### src/rtl/uart_rx_param.sv
// uart_rx_param: parametrised UART receiver with input synchroniser, false-start
// rejection, framing/overrun detection and a valid/ready output buffer.
// Optional parity checking is compiled in with `define UART_RX_PARITY_EN.
module uart_rx_param #(
    parameter int unsigned CLKS_PER_BIT = 434,
    parameter int unsigned DATA_BITS    = 8,
    parameter int unsigned STOP_BITS    = 1,
    parameter int unsigned PARITY_ODD   = 0
) (
    input  logic                 clk,
    input  logic                 rst_n,
    input  logic                 uart_rx,
    input  logic                 rx_ready,
    output logic [DATA_BITS-1:0] rx_data,
    output logic                 rx_valid,
    output logic                 frame_err,
    output logic                 overrun_err,
    output logic                 parity_err,
    output logic                 busy
);

    localparam int unsigned CNT_W = $clog2(CLKS_PER_BIT);
    localparam int unsigned IDX_W = $clog2(DATA_BITS);
    localparam logic [CNT_W-1:0] CNT_HALF = CNT_W'(CLKS_PER_BIT / 2 - 1);
    localparam logic [CNT_W-1:0] CNT_LAST = CNT_W'(CLKS_PER_BIT - 1);
    localparam logic [IDX_W-1:0] IDX_LAST = IDX_W'(DATA_BITS - 1);
    localparam logic             STP_LAST = 1'(STOP_BITS - 1);

    typedef enum logic [2:0] {
        S_IDLE,
        S_START,
        S_DATA,
        S_PARITY,
        S_STOP
    } state_t;

    state_t               state;
    logic                 rx_meta;
    logic                 rx_s;
    logic [CNT_W-1:0]     clk_cnt;
    logic [IDX_W-1:0]     bit_idx;
    logic                 stop_cnt;
    logic [DATA_BITS-1:0] shift_q;
    logic                 stop_bad;
    logic                 done;
    logic                 armed;
    logic                 par_bad_c;

`ifdef UART_RX_PARITY_EN
    logic par_bit;

    // Received parity bit against the expected even/odd parity of the data word
    assign par_bad_c = ((^shift_q) ^ 1'(PARITY_ODD)) != par_bit;
`else
    logic unused_parity_odd;

    assign par_bad_c         = 1'b0;
    assign unused_parity_odd = 1'(PARITY_ODD);
`endif

    // Two-flop synchroniser for the asynchronous serial line (idle high)
    always_ff @(posedge clk or negedge rst_n) begin
        if (!rst_n) begin
            rx_meta <= 1'b1;
            rx_s    <= 1'b1;
        end else begin
            rx_meta <= uart_rx;
            rx_s    <= rx_meta;
        end
    end

    // Frame FSM: start validation, bit-centre sampling, stop check
    always_ff @(posedge clk or negedge rst_n) begin
        if (!rst_n) begin
            state    <= S_IDLE;
            clk_cnt  <= '0;
            bit_idx  <= '0;
            stop_cnt <= 1'b0;
            shift_q  <= '0;
            stop_bad <= 1'b0;
            done     <= 1'b0;
            armed    <= 1'b1;
            busy     <= 1'b0;
`ifdef UART_RX_PARITY_EN
            par_bit  <= 1'b0;
`endif
        end else begin
            done <= 1'b0;
            case (state)
                S_IDLE: begin
                    clk_cnt <= '0;
                    if (rx_s) begin
                        armed <= 1'b1;
                    end else if (armed) begin
                        state <= S_START;
                        busy  <= 1'b1;
                    end
                end
                S_START: begin
                    if (clk_cnt == CNT_HALF) begin
                        clk_cnt <= '0;
                        bit_idx <= '0;
                        if (rx_s) begin
                            state <= S_IDLE;
                            busy  <= 1'b0;
                        end else begin
                            state <= S_DATA;
                        end
                    end else begin
                        clk_cnt <= clk_cnt + CNT_W'(1);
                    end
                end
                S_DATA: begin
                    if (clk_cnt == CNT_LAST) begin
                        clk_cnt <= '0;
                        shift_q <= {rx_s, shift_q[DATA_BITS-1:1]};
                        bit_idx <= bit_idx + IDX_W'(1);
                        if (bit_idx == IDX_LAST) begin
                            stop_cnt <= 1'b0;
                            stop_bad <= 1'b0;
`ifdef UART_RX_PARITY_EN
                            state    <= S_PARITY;
`else
                            state    <= S_STOP;
`endif
                        end
                    end else begin
                        clk_cnt <= clk_cnt + CNT_W'(1);
                    end
                end
`ifdef UART_RX_PARITY_EN
                S_PARITY: begin
                    if (clk_cnt == CNT_LAST) begin
                        clk_cnt <= '0;
                        par_bit <= rx_s;
                        state   <= S_STOP;
                    end else begin
                        clk_cnt <= clk_cnt + CNT_W'(1);
                    end
                end
`endif
                S_STOP: begin
                    if (clk_cnt == CNT_LAST) begin
                        clk_cnt <= '0;
                        if (!rx_s) begin
                            stop_bad <= 1'b1;
                        end
                        if (stop_cnt == STP_LAST) begin
                            state <= S_IDLE;
                            busy  <= 1'b0;
                            done  <= 1'b1;
                            // A line still low at the last stop must go high before re-arming
                            armed <= rx_s;
                        end else begin
                            stop_cnt <= stop_cnt + 1'b1;
                        end
                    end else begin
                        clk_cnt <= clk_cnt + CNT_W'(1);
                    end
                end
                default: begin
                    state <= S_IDLE;
                    busy  <= 1'b0;
                end
            endcase
        end
    end

    // Output buffer: frame completion, error pulses and valid/ready handshake
    always_ff @(posedge clk or negedge rst_n) begin
        if (!rst_n) begin
            rx_data     <= '0;
            rx_valid    <= 1'b0;
            frame_err   <= 1'b0;
            overrun_err <= 1'b0;
            parity_err  <= 1'b0;
        end else begin
            frame_err   <= 1'b0;
            overrun_err <= 1'b0;
            parity_err  <= 1'b0;
            if (rx_valid && rx_ready) begin
                rx_valid <= 1'b0;
            end
            if (done) begin
                if (stop_bad || par_bad_c) begin
                    frame_err  <= stop_bad;
                    parity_err <= par_bad_c;
                end else if (!rx_valid || rx_ready) begin
                    rx_data  <= shift_q;
                    rx_valid <= 1'b1;
                end else begin
                    overrun_err <= 1'b1;
                end
            end
        end
    end

endmodule
### config.mk
export PLATFORM = asap7
export DESIGN_NAME = uart_rx_param
export DESIGN_NICKNAME = d
export VERILOG_FILES = /design/src/rtl/uart_rx_param.sv
export SDC_FILE = /design/constraint.sdc
export NUM_CORES = 1
export LEC_CHECK = 0
export ABC_AREA = 1
export BUFFER_PORTS_ARGS = -buffer_cell BUFx2_ASAP7_75t_R
export CORE_MARGIN = 2
export CORE_UTILIZATION = 50
export CORNER = WC
export CTS_CLUSTER_SIZE = 8
export DETAILED_ROUTE_END_ITERATION = 6
export GPL_TIMING_DRIVEN = 0
export PLACE_DENSITY = 0.7
export SLEW_MARGIN = 25
export SYNTH_ARGS = -nofsm -noshare
export SYNTH_HDL_FRONTEND = slang
export SYNTH_SLANG_ARGS = --single-unit
### constraint.sdc
# times in ps, capacitances in fF
create_clock -name clk -period 1130 [get_ports clk]
set_clock_uncertainty 20 [all_clocks]
set_input_delay 226 -clock clk [delete_from_list [all_inputs] [get_ports clk]]
set_output_delay 226 -clock clk [all_outputs]
set_load 5 [all_outputs]
---- Word level (Yosys, flattened, before mapping) ----
Index checks and enable logic that the tools add are counted.
cells by class
  add/subtract/negate cells ............... 3
  multiply operators ...................... 0
  divide/modulo/power cells ............... 0
  order comparisons ....................... 0
  equality and inequality tests ........... 16
  shifts and indexed selects .............. 0
  multiplexer cells ....................... 46
  bitwise gates (word level) .............. 2
  reductions and logical operators ........ 17
operators by type and width
  kind                                                 number
  two-way mux 1 bit                                    27
  two-way mux 3 bit                                    9
  one-hot mux 9 bit (3 select lines)                   1
  != test 2 bit, second input constant                 10
  two-way mux 9 bit                                    2
  AND reduction 7 bit                                  2
  one-hot mux 3 bit (4 select lines)                   1
  adder 9 x 1 -> 9 bit, second input constant          1
  equality test 9 x 8 -> 1 bit, second input constant  1
  equality test 9 bit, second input constant           1
  AND reduction 4 bit                                  2
  equality test 3 bit, second input constant           2
  one-hot mux 1 bit (2 select lines)                   3
  one-hot mux 3 bit (2 select lines)                   1
  AND reduction 3 bit                                  2
  nonzero test 2 bit                                   3
  AND reduction 5 bit                                  1
  one-hot mux 1 bit (4 select lines)                   1
  adder 3 x 1 -> 3 bit, second input constant          1
  equality test 3 x 1 -> 1 bit, second input constant  1
  equality test 3 x 2 -> 1 bit, second input constant  1
  zero test 3 bit                                      1
  nonzero test 3 bit                                   1
  two-way mux 2 bit                                    1
  7 further kinds                                      8
word-level totals
  bits in registers ....................... 41
  bits in latches ......................... 0
  RAM bits ................................ 0
  bits in read-only memories .............. 0
  bits of input ports ..................... 4
  word-level logic and storage cells ...... 99
  memories kept ........................... 0

---- Depth between registers and ports, before layout ----
Gate-level depths: netlist of run 1.
  depth in word-level cells ............... 5
  mapped depth ............................ 10

---- Worst setup path before layout of run 1 ----
Ideal clock, no wire load.
  path type ............................... input-to-reg
  start ................................... in rx_ready
  end ..................................... reg rx_data[4]
  setup time .............................. 35.0 ps
  arrival ................................. 424.8 ps
  slack ................................... 650.2 ps
  stages .................................. 6
  buffers on the path ..................... 2
  cells stage by stage .................... NOR2x1 OR3x1 BUFx2 BUFx2 NOR2x1 AO21x1
between the ends
  longest elaborated chain between the ends .. 2
RTL lines
  item                                  RTL line  source
  start: declaration                    13        input logic rx_ready,
  logical OR 1 bit                      188       end else if (!rx_valid || rx_ready) begin
  AND reduction 3 bit (no source line)  --
  end signal: assignment                189       rx_data <= shift_q;
  end: declaration                      14        output logic [DATA_BITS-1:0] rx_data,
No other way between the ends.
A chain may end at the register's enable or synchronous reset.

---- Final worst setup path of run 1 ----
  start ................................... reg rx_valid
  end ..................................... out rx_valid
RTL lines
  item                      RTL line  source
  start: declaration        15        output logic rx_valid,
  start signal: assignment  173       rx_valid <= 1'b0;
  start signal: assignment  182       rx_valid <= 1'b0;
  start signal: assignment  190       rx_valid <= 1'b1;
No word-level cell between the ends.

==> results summary, run 1 <==
The fill cell total of the finished layout is 315. The average cell area after synthesis is 0.150 µm². Dividing the detail-routed wire length by the instance count gives 1.33 µm. The worst setup slack before clock tree synthesis is 611 ps. The parity-gate share of the synthesized area counting xor and xnor cells is 2.08%. The total number of yosys warnings is 1. The full die area is 140 µm².

The largest fanout on the critical path is 2. The DRC violation count after routing came out at 0. The transition time at the pin with the least slew margin is 186 ps. The worst setup path is captured at a primary output. The data required time at the worst endpoint came out at 884 ps. For the worst-skew pair, the clock arrives at the later sink with an insertion delay of 79 ps.

No sink is reached through more buffers than the 2 on the longest clock path. The register clock-pin slew on the reported worst setup and hold paths came out at 53 ps. The switching portion of total power came out at 44.9%. The portion of the clock cycle consumed by the worst path in the final layout is 43.8%. The number of hold buffers added after cts is 0.

The total count of max-transition violations in the final report is 0. The effective utilization at floorplan is 52.4%. The total chip power came out at 86.6 µW. By area, the combinational part of the netlist is dominated by simple AND/OR/NAND/NOR gates. The synthesized-area fraction occupied by adder cells is 0.426%. The final estimated routing congestion in global placement came out at 0.519. The aggregate global routing overflow is 0. The clock group share of total power is 20.6%. Cells with a size suffix above 1 make up 23.2% of the layout. The static leakage power is 337 nW. The hold violation total from the final report came out at 0. Combinational logic is responsible for 45.3% of the overall power. In the post-synthesis netlist, the biggest area contributors are DFFASRHQNx1_ASAP7_75t_R 49%, NOR2x1_ASAP7_75t_R 8.0%, OAI21x1_ASAP7_75t_R 6.1%, NAND2x1_ASAP7_75t_R 4.3%, INVx1_ASAP7_75t_R 4.0%.

Of the post-synthesis cell area, the dominant cell type holds 49.2%. The placement-stage cell area came out at 35.2 µm². Summed over all instances, the cell type with the most area after synthesis is DFFASRHQNx1_ASAP7_75t_R. The largest delay contributor family on the critical path is flip-flops.

The largest single stage delay on the critical path is 108 ps. For this block, the routed nets add up to 429 µm of wire. Of the total synthesized cell area, the portion taken by AND, OR, NAND and NOR gates is 25.6%. Registers take 15.2 µm².

Global routing used 4.10% of the available tracks. Synthesis inferred 40 register bits. The clock tree synthesis step divided the H-tree into 2 levels. The antenna violation net count after detailed routing came out at 0. The worst-case IR drop observed on VDD is 717 µV. The setup slack of the worst register-to-register path is 698 ps. The initial detailed-routing violation count came out at 57. The number of placed I/O pins is 17.

The post-synthesis cell area came out at 30.8 µm². The number of buffers created by CTS came out at 5. The critical path goes through INVx1, BUFx2. Measured along the x axis, the die boundary spans 11.8 µm. The tree is rooted in a BUFx2_ASAP7_75t_R. TritonCTS built the clock tree. The internal power component came out at 47.4 µW. The via count of the first global-routing pass came out at 1,707. The die extent in y came out at 11.8 µm. The first TritonRoute pass finished after 2 iterations.

Sequential elements use 49.2% of the synthesized area. The instance count of the mapped netlist is 205. The repair_antennas step left the layout with diodes totalling 0. The multi-input combinational cells in the finished layout cover a total of 13.2 µm².

The buffer count from post-CTS setup fixing is 0. Summing the areas of all compound-gate instances in the mapped netlist gives 14.7% of the synthesized area. The worst slew margin relative to its limit came out at 41.8%. The global routing M2 resource utilization is 9.38%. The final layout contains 270 nets. The buffers plus inverters on the worst setup path is 2.

The worst setup path is of the flip-flop to primary output kind. In this run the power density over the cells is 2410 mW/mm². The largest individual stage delay along the critical path comes from the cell DFFASRHQNx1_ASAP7_75t_R. After floorplanning, the core was sized to cover 58.8 µm². Port buffering added 15 buffers. The sequential group share of total power came out at 34.1%. STA puts the critical path data arrival time at 249 ps. The final instance area came out at 36.0 µm².

The count of vias placed by the detailed router came out at 1,781. Relative to the synthesized area, the layout overhead comes to 16.8%. The number of different library cells used by synthesis comes to 30. In the post-route analysis, the smallest setup slack over all paths is 635 ps. The most crowded layer after global routing is M2. The HPWL reported at the end of detailed placement came out at 320 µm.

In this run, post-CTS repair resized a total of 0 instances. Entering global routing, the biggest net connects 41 pins. The post-detailed-route via-to-cell ratio came out at 5.51. The flow ran to the end, and the final reports show no timing, DRC or antenna violations.

In this run the worst hold path is classified as flip-flop to flip-flop. The minimum clock period is 495 ps. The wire length of the first global-routing pass came out at 766 µm. The tool flagged a number of max-cap violations equal to 0.

The highest achievable clock rate is 2020 MHz. Setup violations remaining at the end of the flow were counted as 0. Setup repair after global routing left no endpoint under its margin.

The number of core rows is 28. The M4 capacity usage during global routing came out at 1.47%. The switching power of the nets came out at 38.9 µW. The worst setup path is launched from a flip-flop. The number of sinks handled by clock tree synthesis is 40. The sum of negative setup slack came out at 0 ps. Across all hold checks on the routed design, the worst slack comes to 46.9 ps. Global routing consumed, on the M3 layer, 8.07% of the routing resources.
-- kinds of logic after synthesis --
logic type / Yosys count
compound gates: 41
other cells: 2
simple gates: 77
xor+xnor: 4
buf+inv: 40
fa+ha+maj: 1
flops: 40
-- power by group through the flow --
stage	combinational [mW]	sequential (mW)	clock [mW]
2_1_floorplan	0.0350	0.0299	0
3_3_place_gp	0.0393	0.0303	0
3_5_place_dp	0.0396	0.0302	0
4_1_cts	0.0396	0.0295	0.0185
5_1_grt	0.0414	0.0298	0.0193
6_report	0.0392	0.0295	0.0179
-- routing by layer --
metal  part of all wire (%)  wire length, µm  up-vias
M1                        -                -      716
M2                       42              181      998
M3                       49              211       55
M4                      6.5               28       12
M5                      1.6                7        0
M6                        0                0        0
M7                        0                0        -
-- cell usage after synthesis --
library cell             instances
DFFASRHQNx1_ASAP7_75t_R         40
INVx1_ASAP7_75t_R               28
NOR2x1_ASAP7_75t_R              28
OAI21x1_ASAP7_75t_R             16
NAND2x1_ASAP7_75t_R             15
AO21x1_ASAP7_75t_R              13
OR3x1_ASAP7_75t_R                8
NOR2x2_ASAP7_75t_R               7
AND2x2_ASAP7_75t_R               6
AND3x1_ASAP7_75t_R               4
AOI21x1_ASAP7_75t_R              4
BUFx2_ASAP7_75t_R                4
INVx2_ASAP7_75t_R                4
NAND3x1_ASAP7_75t_R              4
AOI211x1_ASAP7_75t_R             3
NAND2x2_ASAP7_75t_R              3
AO21x2_ASAP7_75t_R               2
OA21x2_ASAP7_75t_R               2
XNOR2x2_ASAP7_75t_R              2
XOR2x2_ASAP7_75t_R               2
BUFx12f_ASAP7_75t_R              1
BUFx3_ASAP7_75t_R                1
BUFx4f_ASAP7_75t_R               1
BUFx6f_ASAP7_75t_R               1
MAJx2_ASAP7_75t_R                1
NAND3x2_ASAP7_75t_R              1
NOR3x1_ASAP7_75t_R               1
OA211x2_ASAP7_75t_R              1
TIEHIx1_ASAP7_75t_R              1
TIELOx1_ASAP7_75t_R              1
-- area by class of cell --
cell class / instances / area share [%]
well taps: 56 / 4.54
flip-flops and latches: 40 / 42.2
repair buffers: 15 / 3.08
tie cells: 41 / 4.99
inverters: 32 / 4.06
clock inverters: 1 / 0.203
plain buffers: 8 / 2.51
clock buffers: 7 / 1.78
multi-input cells: 123 / 36.7
-- sequential cells by signal, summed over array words and instances (netlist names) --
signal       flops
rx_data          8
rx_valid         1
armed            1
frame_err        1
overrun_err      1
shift_q          8
rx_meta          1
clk_cnt          9
done             1
busy             1
state            3
stop_bad         1
bit_idx          3
rx_s             1
-- placed cells by master (no fill, tap or decap) --
| cell | netlist | layout |
|---|---|---|
| BUFx3_ASAP7_75t_R | 1 | 2 |
| BUFx2_ASAP7_75t_R | 4 | 24 |
| BUFx4f_ASAP7_75t_R | 1 | 1 |
| XNOR2x2_ASAP7_75t_R | 2 | 2 |
| NOR3x1_ASAP7_75t_R | 1 | 1 |
| OA21x2_ASAP7_75t_R | 2 | 2 |
| OR3x1_ASAP7_75t_R | 8 | 8 |
| NOR2x2_ASAP7_75t_R | 7 | 7 |
| AOI21x1_ASAP7_75t_R | 4 | 4 |
| AO21x1_ASAP7_75t_R | 13 | 13 |
| AND3x1_ASAP7_75t_R | 4 | 4 |
| NOR2x1_ASAP7_75t_R | 28 | 28 |
| AOI211x1_ASAP7_75t_R | 3 | 3 |
| BUFx10_ASAP7_75t_R | 0 | 1 |
| NAND2x1_ASAP7_75t_R | 15 | 15 |
| OAI21x1_ASAP7_75t_R | 16 | 16 |
| TIELOx1_ASAP7_75t_R | 1 | 1 |
| BUFx6f_ASAP7_75t_R | 1 | 1 |
| INVx3_ASAP7_75t_R | 0 | 1 |
| TIEHIx1_ASAP7_75t_R | 1 | 40 |
| OA211x2_ASAP7_75t_R | 1 | 1 |
| NAND3x1_ASAP7_75t_R | 4 | 4 |
| INVx2_ASAP7_75t_R | 4 | 4 |
| INVx1_ASAP7_75t_R | 28 | 28 |
| BUFx12f_ASAP7_75t_R | 1 | 1 |
| XOR2x2_ASAP7_75t_R | 2 | 2 |
| NAND2x2_ASAP7_75t_R | 3 | 3 |
| AO21x2_ASAP7_75t_R | 2 | 2 |
| NAND3x2_ASAP7_75t_R | 1 | 1 |
| DFFASRHQNx1_ASAP7_75t_R | 40 | 40 |
| MAJx2_ASAP7_75t_R | 1 | 1 |
| AND2x2_ASAP7_75t_R | 6 | 6 |
-- path summary, 6_finish.rpt --
path                            start         end  cells after the start
min reg2reg                   rx_meta        rx_s                      1
max in group asynchronous       rst_n     rx_meta                      1
max                          rx_valid    rx_valid                      2
min in group asynchronous       rst_n  rx_data[0]                      1
min                           rx_meta        rx_s                      1
max reg2reg                clk_cnt[1]  shift_q[1]                      8
-- through the flow --
step | utilization (%) | cells
after floorplan | - | 244
after global placement | 59.9 | 315
after detailed placement | 59.9 | 315
after CTS | 61.2 | 323
after global routing | 61.2 | 323
final | 61.2 | 323
Note: power is estimated with default switching activity, not from simulation.
==> run 2, diff against run 1 <==
==> constraint.sdc (replaced) <==
# times in ps, capacitances in fF
create_clock -name clk -period 480 [get_ports clk]
set_clock_uncertainty 20 [all_clocks]
set_input_delay 96 -clock clk [delete_from_list [all_inputs] [get_ports clk]]
set_output_delay 96 -clock clk [all_outputs]
set_load 5 [all_outputs]
==> results summary, run 2 (synthesized netlist as in run 1, its figures left out) <==
The setup slack of the worst register-to-register path came out at 48 ps. Prior to clock tree synthesis, the placed netlist has a worst setup slack of 56.9 ps. The later-pin clock latency in the skew report is 79 ps.

The global routing M2 resource utilization is 9.35%. Grouping stages by cell kind, the critical path spends the most delay in flip-flops. Walking the worst path, the cells encountered are NAND2x2, NOR2x2, NAND3x2, BUFx12f, NOR2x2, BUFx4f, NOR2x1, AO21x2.

The post-detailed-route via-to-cell ratio came out at 5.52. The start of the worst register-to-register path is clk_cnt[1]. The hold violation total from the final report came out at 0.

Setup repair after global routing left no endpoint under its margin. From synthesis to final layout, the design area changed by 17.0%. After detailed routing, the average wire length per cell comes to 1.33 µm. The register containing the most flip-flops in the final layout is clk_cnt.

The total overflow left after global routing is 0. In this run the count of I/O pins placed on the die edge is 17. The maximum number of pins on one net before global-route repair is 41. The end of the worst register-to-register path is shift_q[1]. TritonCTS built the clock tree. The share of the core filled with cells is 61.3%. The M4 capacity usage during global routing is 1.53%. Global routing used 8.12% of the available M3 tracks. The most crowded layer after global routing is M2. The worst setup path is captured at a flip-flop. By instance count, the cell type seen most on the critical path is NOR2x2_ASAP7_75t_R.

The slowest stage of the critical path is the DFFASRHQNx1_ASAP7_75t_R cell. The die span in x is 11.8 µm. The power per standard cell area is 5650 mW/mm². The flow ran to the end, and the final reports show no timing, DRC or antenna violations. The placed instances occupy a cell area of 35.2 µm².

The critical path starts at clk_cnt[1]. The initial detailed-routing violation count is 47. The highest achievable clock rate came out at 2310 MHz.

The setup-violating endpoint count in the final report is 0. The top cell types in the final layout, fill and taps aside, are 40 x DFFASRHQNx1_ASAP7_75t_R, 40 x TIEHIx1_ASAP7_75t_R, 28 x INVx1_ASAP7_75t_R, 28 x NOR2x1_ASAP7_75t_R, 25 x BUFx2_ASAP7_75t_R. The cell count along the critical path is 8. The worst hold path passes through 2 cells. The nature of the critical path startpoint is a flip-flop.

The buffers plus inverters on the worst setup path came out at 2. The area of all sequential standard cells is 15.2 µm². The cell count of the worst reg-to-reg path is 8. Subtracting the final worst setup slack from the clock period gives 432 ps. The worst slew margin relative to its limit is 41.8%. The HPWL reported at the end of detailed placement came out at 320 µm. The via count of the first global-routing pass is 1,714. Adding up every negative setup slack in the final design gives 0 ps.

Global routing consumed, over all layers together, 4.12% of the routing resources. After layout, the worst path uses 90.0% of the clock period. After detailed routing, the number of remaining DRC violations is 0. For the worst setup path, the data arrival time is 467 ps. 0 antenna diodes ended up in the layout. For the pin with the worst max-slew slack, the measured transition is 186 ps.

Clock tree synthesis found a total of 40 sinks. The antenna violation net count after detailed routing came out at 0. The routed wire length came out at 431 µm. For hold timing, the worst endpoint is rx_meta.

Buffers inserted during clock tree synthesis total 5. Max-cap violations in this run came to 0. The area inside the core boundary is 58.8 µm².

The worst stage delay on the critical path is 139 ps. The worst setup path is of the flip-flop to flip-flop kind. The share of final-layout standard cells stronger than drive strength 1 is 23.5%. The number of core rows is 28. The wire length of the first global-routing pass is 770 µm. The worst path setup slack after routing came out at 48.0 ps. The largest registers in the layout are clk_cnt x9, rx_data x8, shift_q x8. The effective utilization at floorplan came out at 52.4%. The floorplan step defined a die boundary enclosing 140 µm². The class of the most critical hold timing path is input pin to flip-flop.

The root buffer selected by CTS is BUFx2_ASAP7_75t_R. The H-tree depth is 2. The number of buffers added on ports came out at 15. The total count of max-transition violations in the final report is 0. The multi-input logic area came out at 13.2 µm². The hold path startpoint is uart_rx.

The flip-flop count of the largest register, all copies and words added came out at 9. The total iterations of the first detailed-routing run came out at 2. The count of vias placed by the detailed router came out at 1,790. The final instance area is 36.0 µm². The fill cell total of the finished layout came out at 314. No sink is reached through more buffers than the 2 on the longest clock path. Routability-driven placement finished with a final weighted congestion of 0.519. The final layout contains 271 nets. Data on the critical path is required at its endpoint by 515 ps.

The largest fanout on the critical path came out at 10. The register clock-pin slew on the reported worst setup and hold paths came out at 54 ps. The die extent in y came out at 11.8 µm. VDD sags by at most 1690 µV. On the final layout, the worst hold slack is 14.9 ps. The static leakage power came out at 338 nW.
run 2: routing by layer:
metal	vias to the layer above	wire [µm]	part of all wire, %
M1	718	-	-
M2	1002	179	42
M3	56	213	49
M4	14	30	7.0
M5	0	7	1.6
M6	0	0	0
M7	-	0	0
run 2: worst max path at each step:
stage / slack (ps) / end
after floorplan: 76 / shift_q[1]
after global placement: 57 / shift_q[7]
after detailed placement: 57 / shift_q[1]
after CTS: 47 / shift_q[1]
after global routing: 36 / shift_q[1]
final: 48 / shift_q[1]
run 2: cell type report:
cell class,instances,area share (%)
Inverter,32,4.05
Tap cell,56,4.53
Multi-Input combinational cell,123,36.6
Clock buffer,7,1.78
Timing Repair Buffer,16,3.28
Clock inverter,1,0.202
Sequential cell,40,42.1
Buffer,8,2.51
Tie cell,41,4.98
run 2: where the power goes:
part | leakage (nW) | switching [mW] | internal (mW) | total, mW
logic | 245 | 0.0590 | 0.0328 | 0.0921
clock network | 11.0 | 0.0248 | 0.0175 | 0.0423
registers | 82.5 | 0.00791 | 0.0613 | 0.0693
total | 338 | 0.0917 | 0.112 | 0.204
run 2: what timing repair did:
| action | CTS | global route |
|---|---|---|
| hold buffers | 1 | 0 |
| resized for setup | 0 | 0 |
| setup buffers | 0 | 0 |
| endpoints found under the hold margin | 1 | 0 |
run 2: stage by stage:
| stage | instances | power, mW |
|---|---|---|
| floorplan | 244 | 0.152 |
| global placement | 315 | 0.163 |
| detailed placement | 315 | 0.164 |
| CTS | 324 | 0.206 |
| global route | 324 | 0.213 |
| finish | 324 | 0.204 |
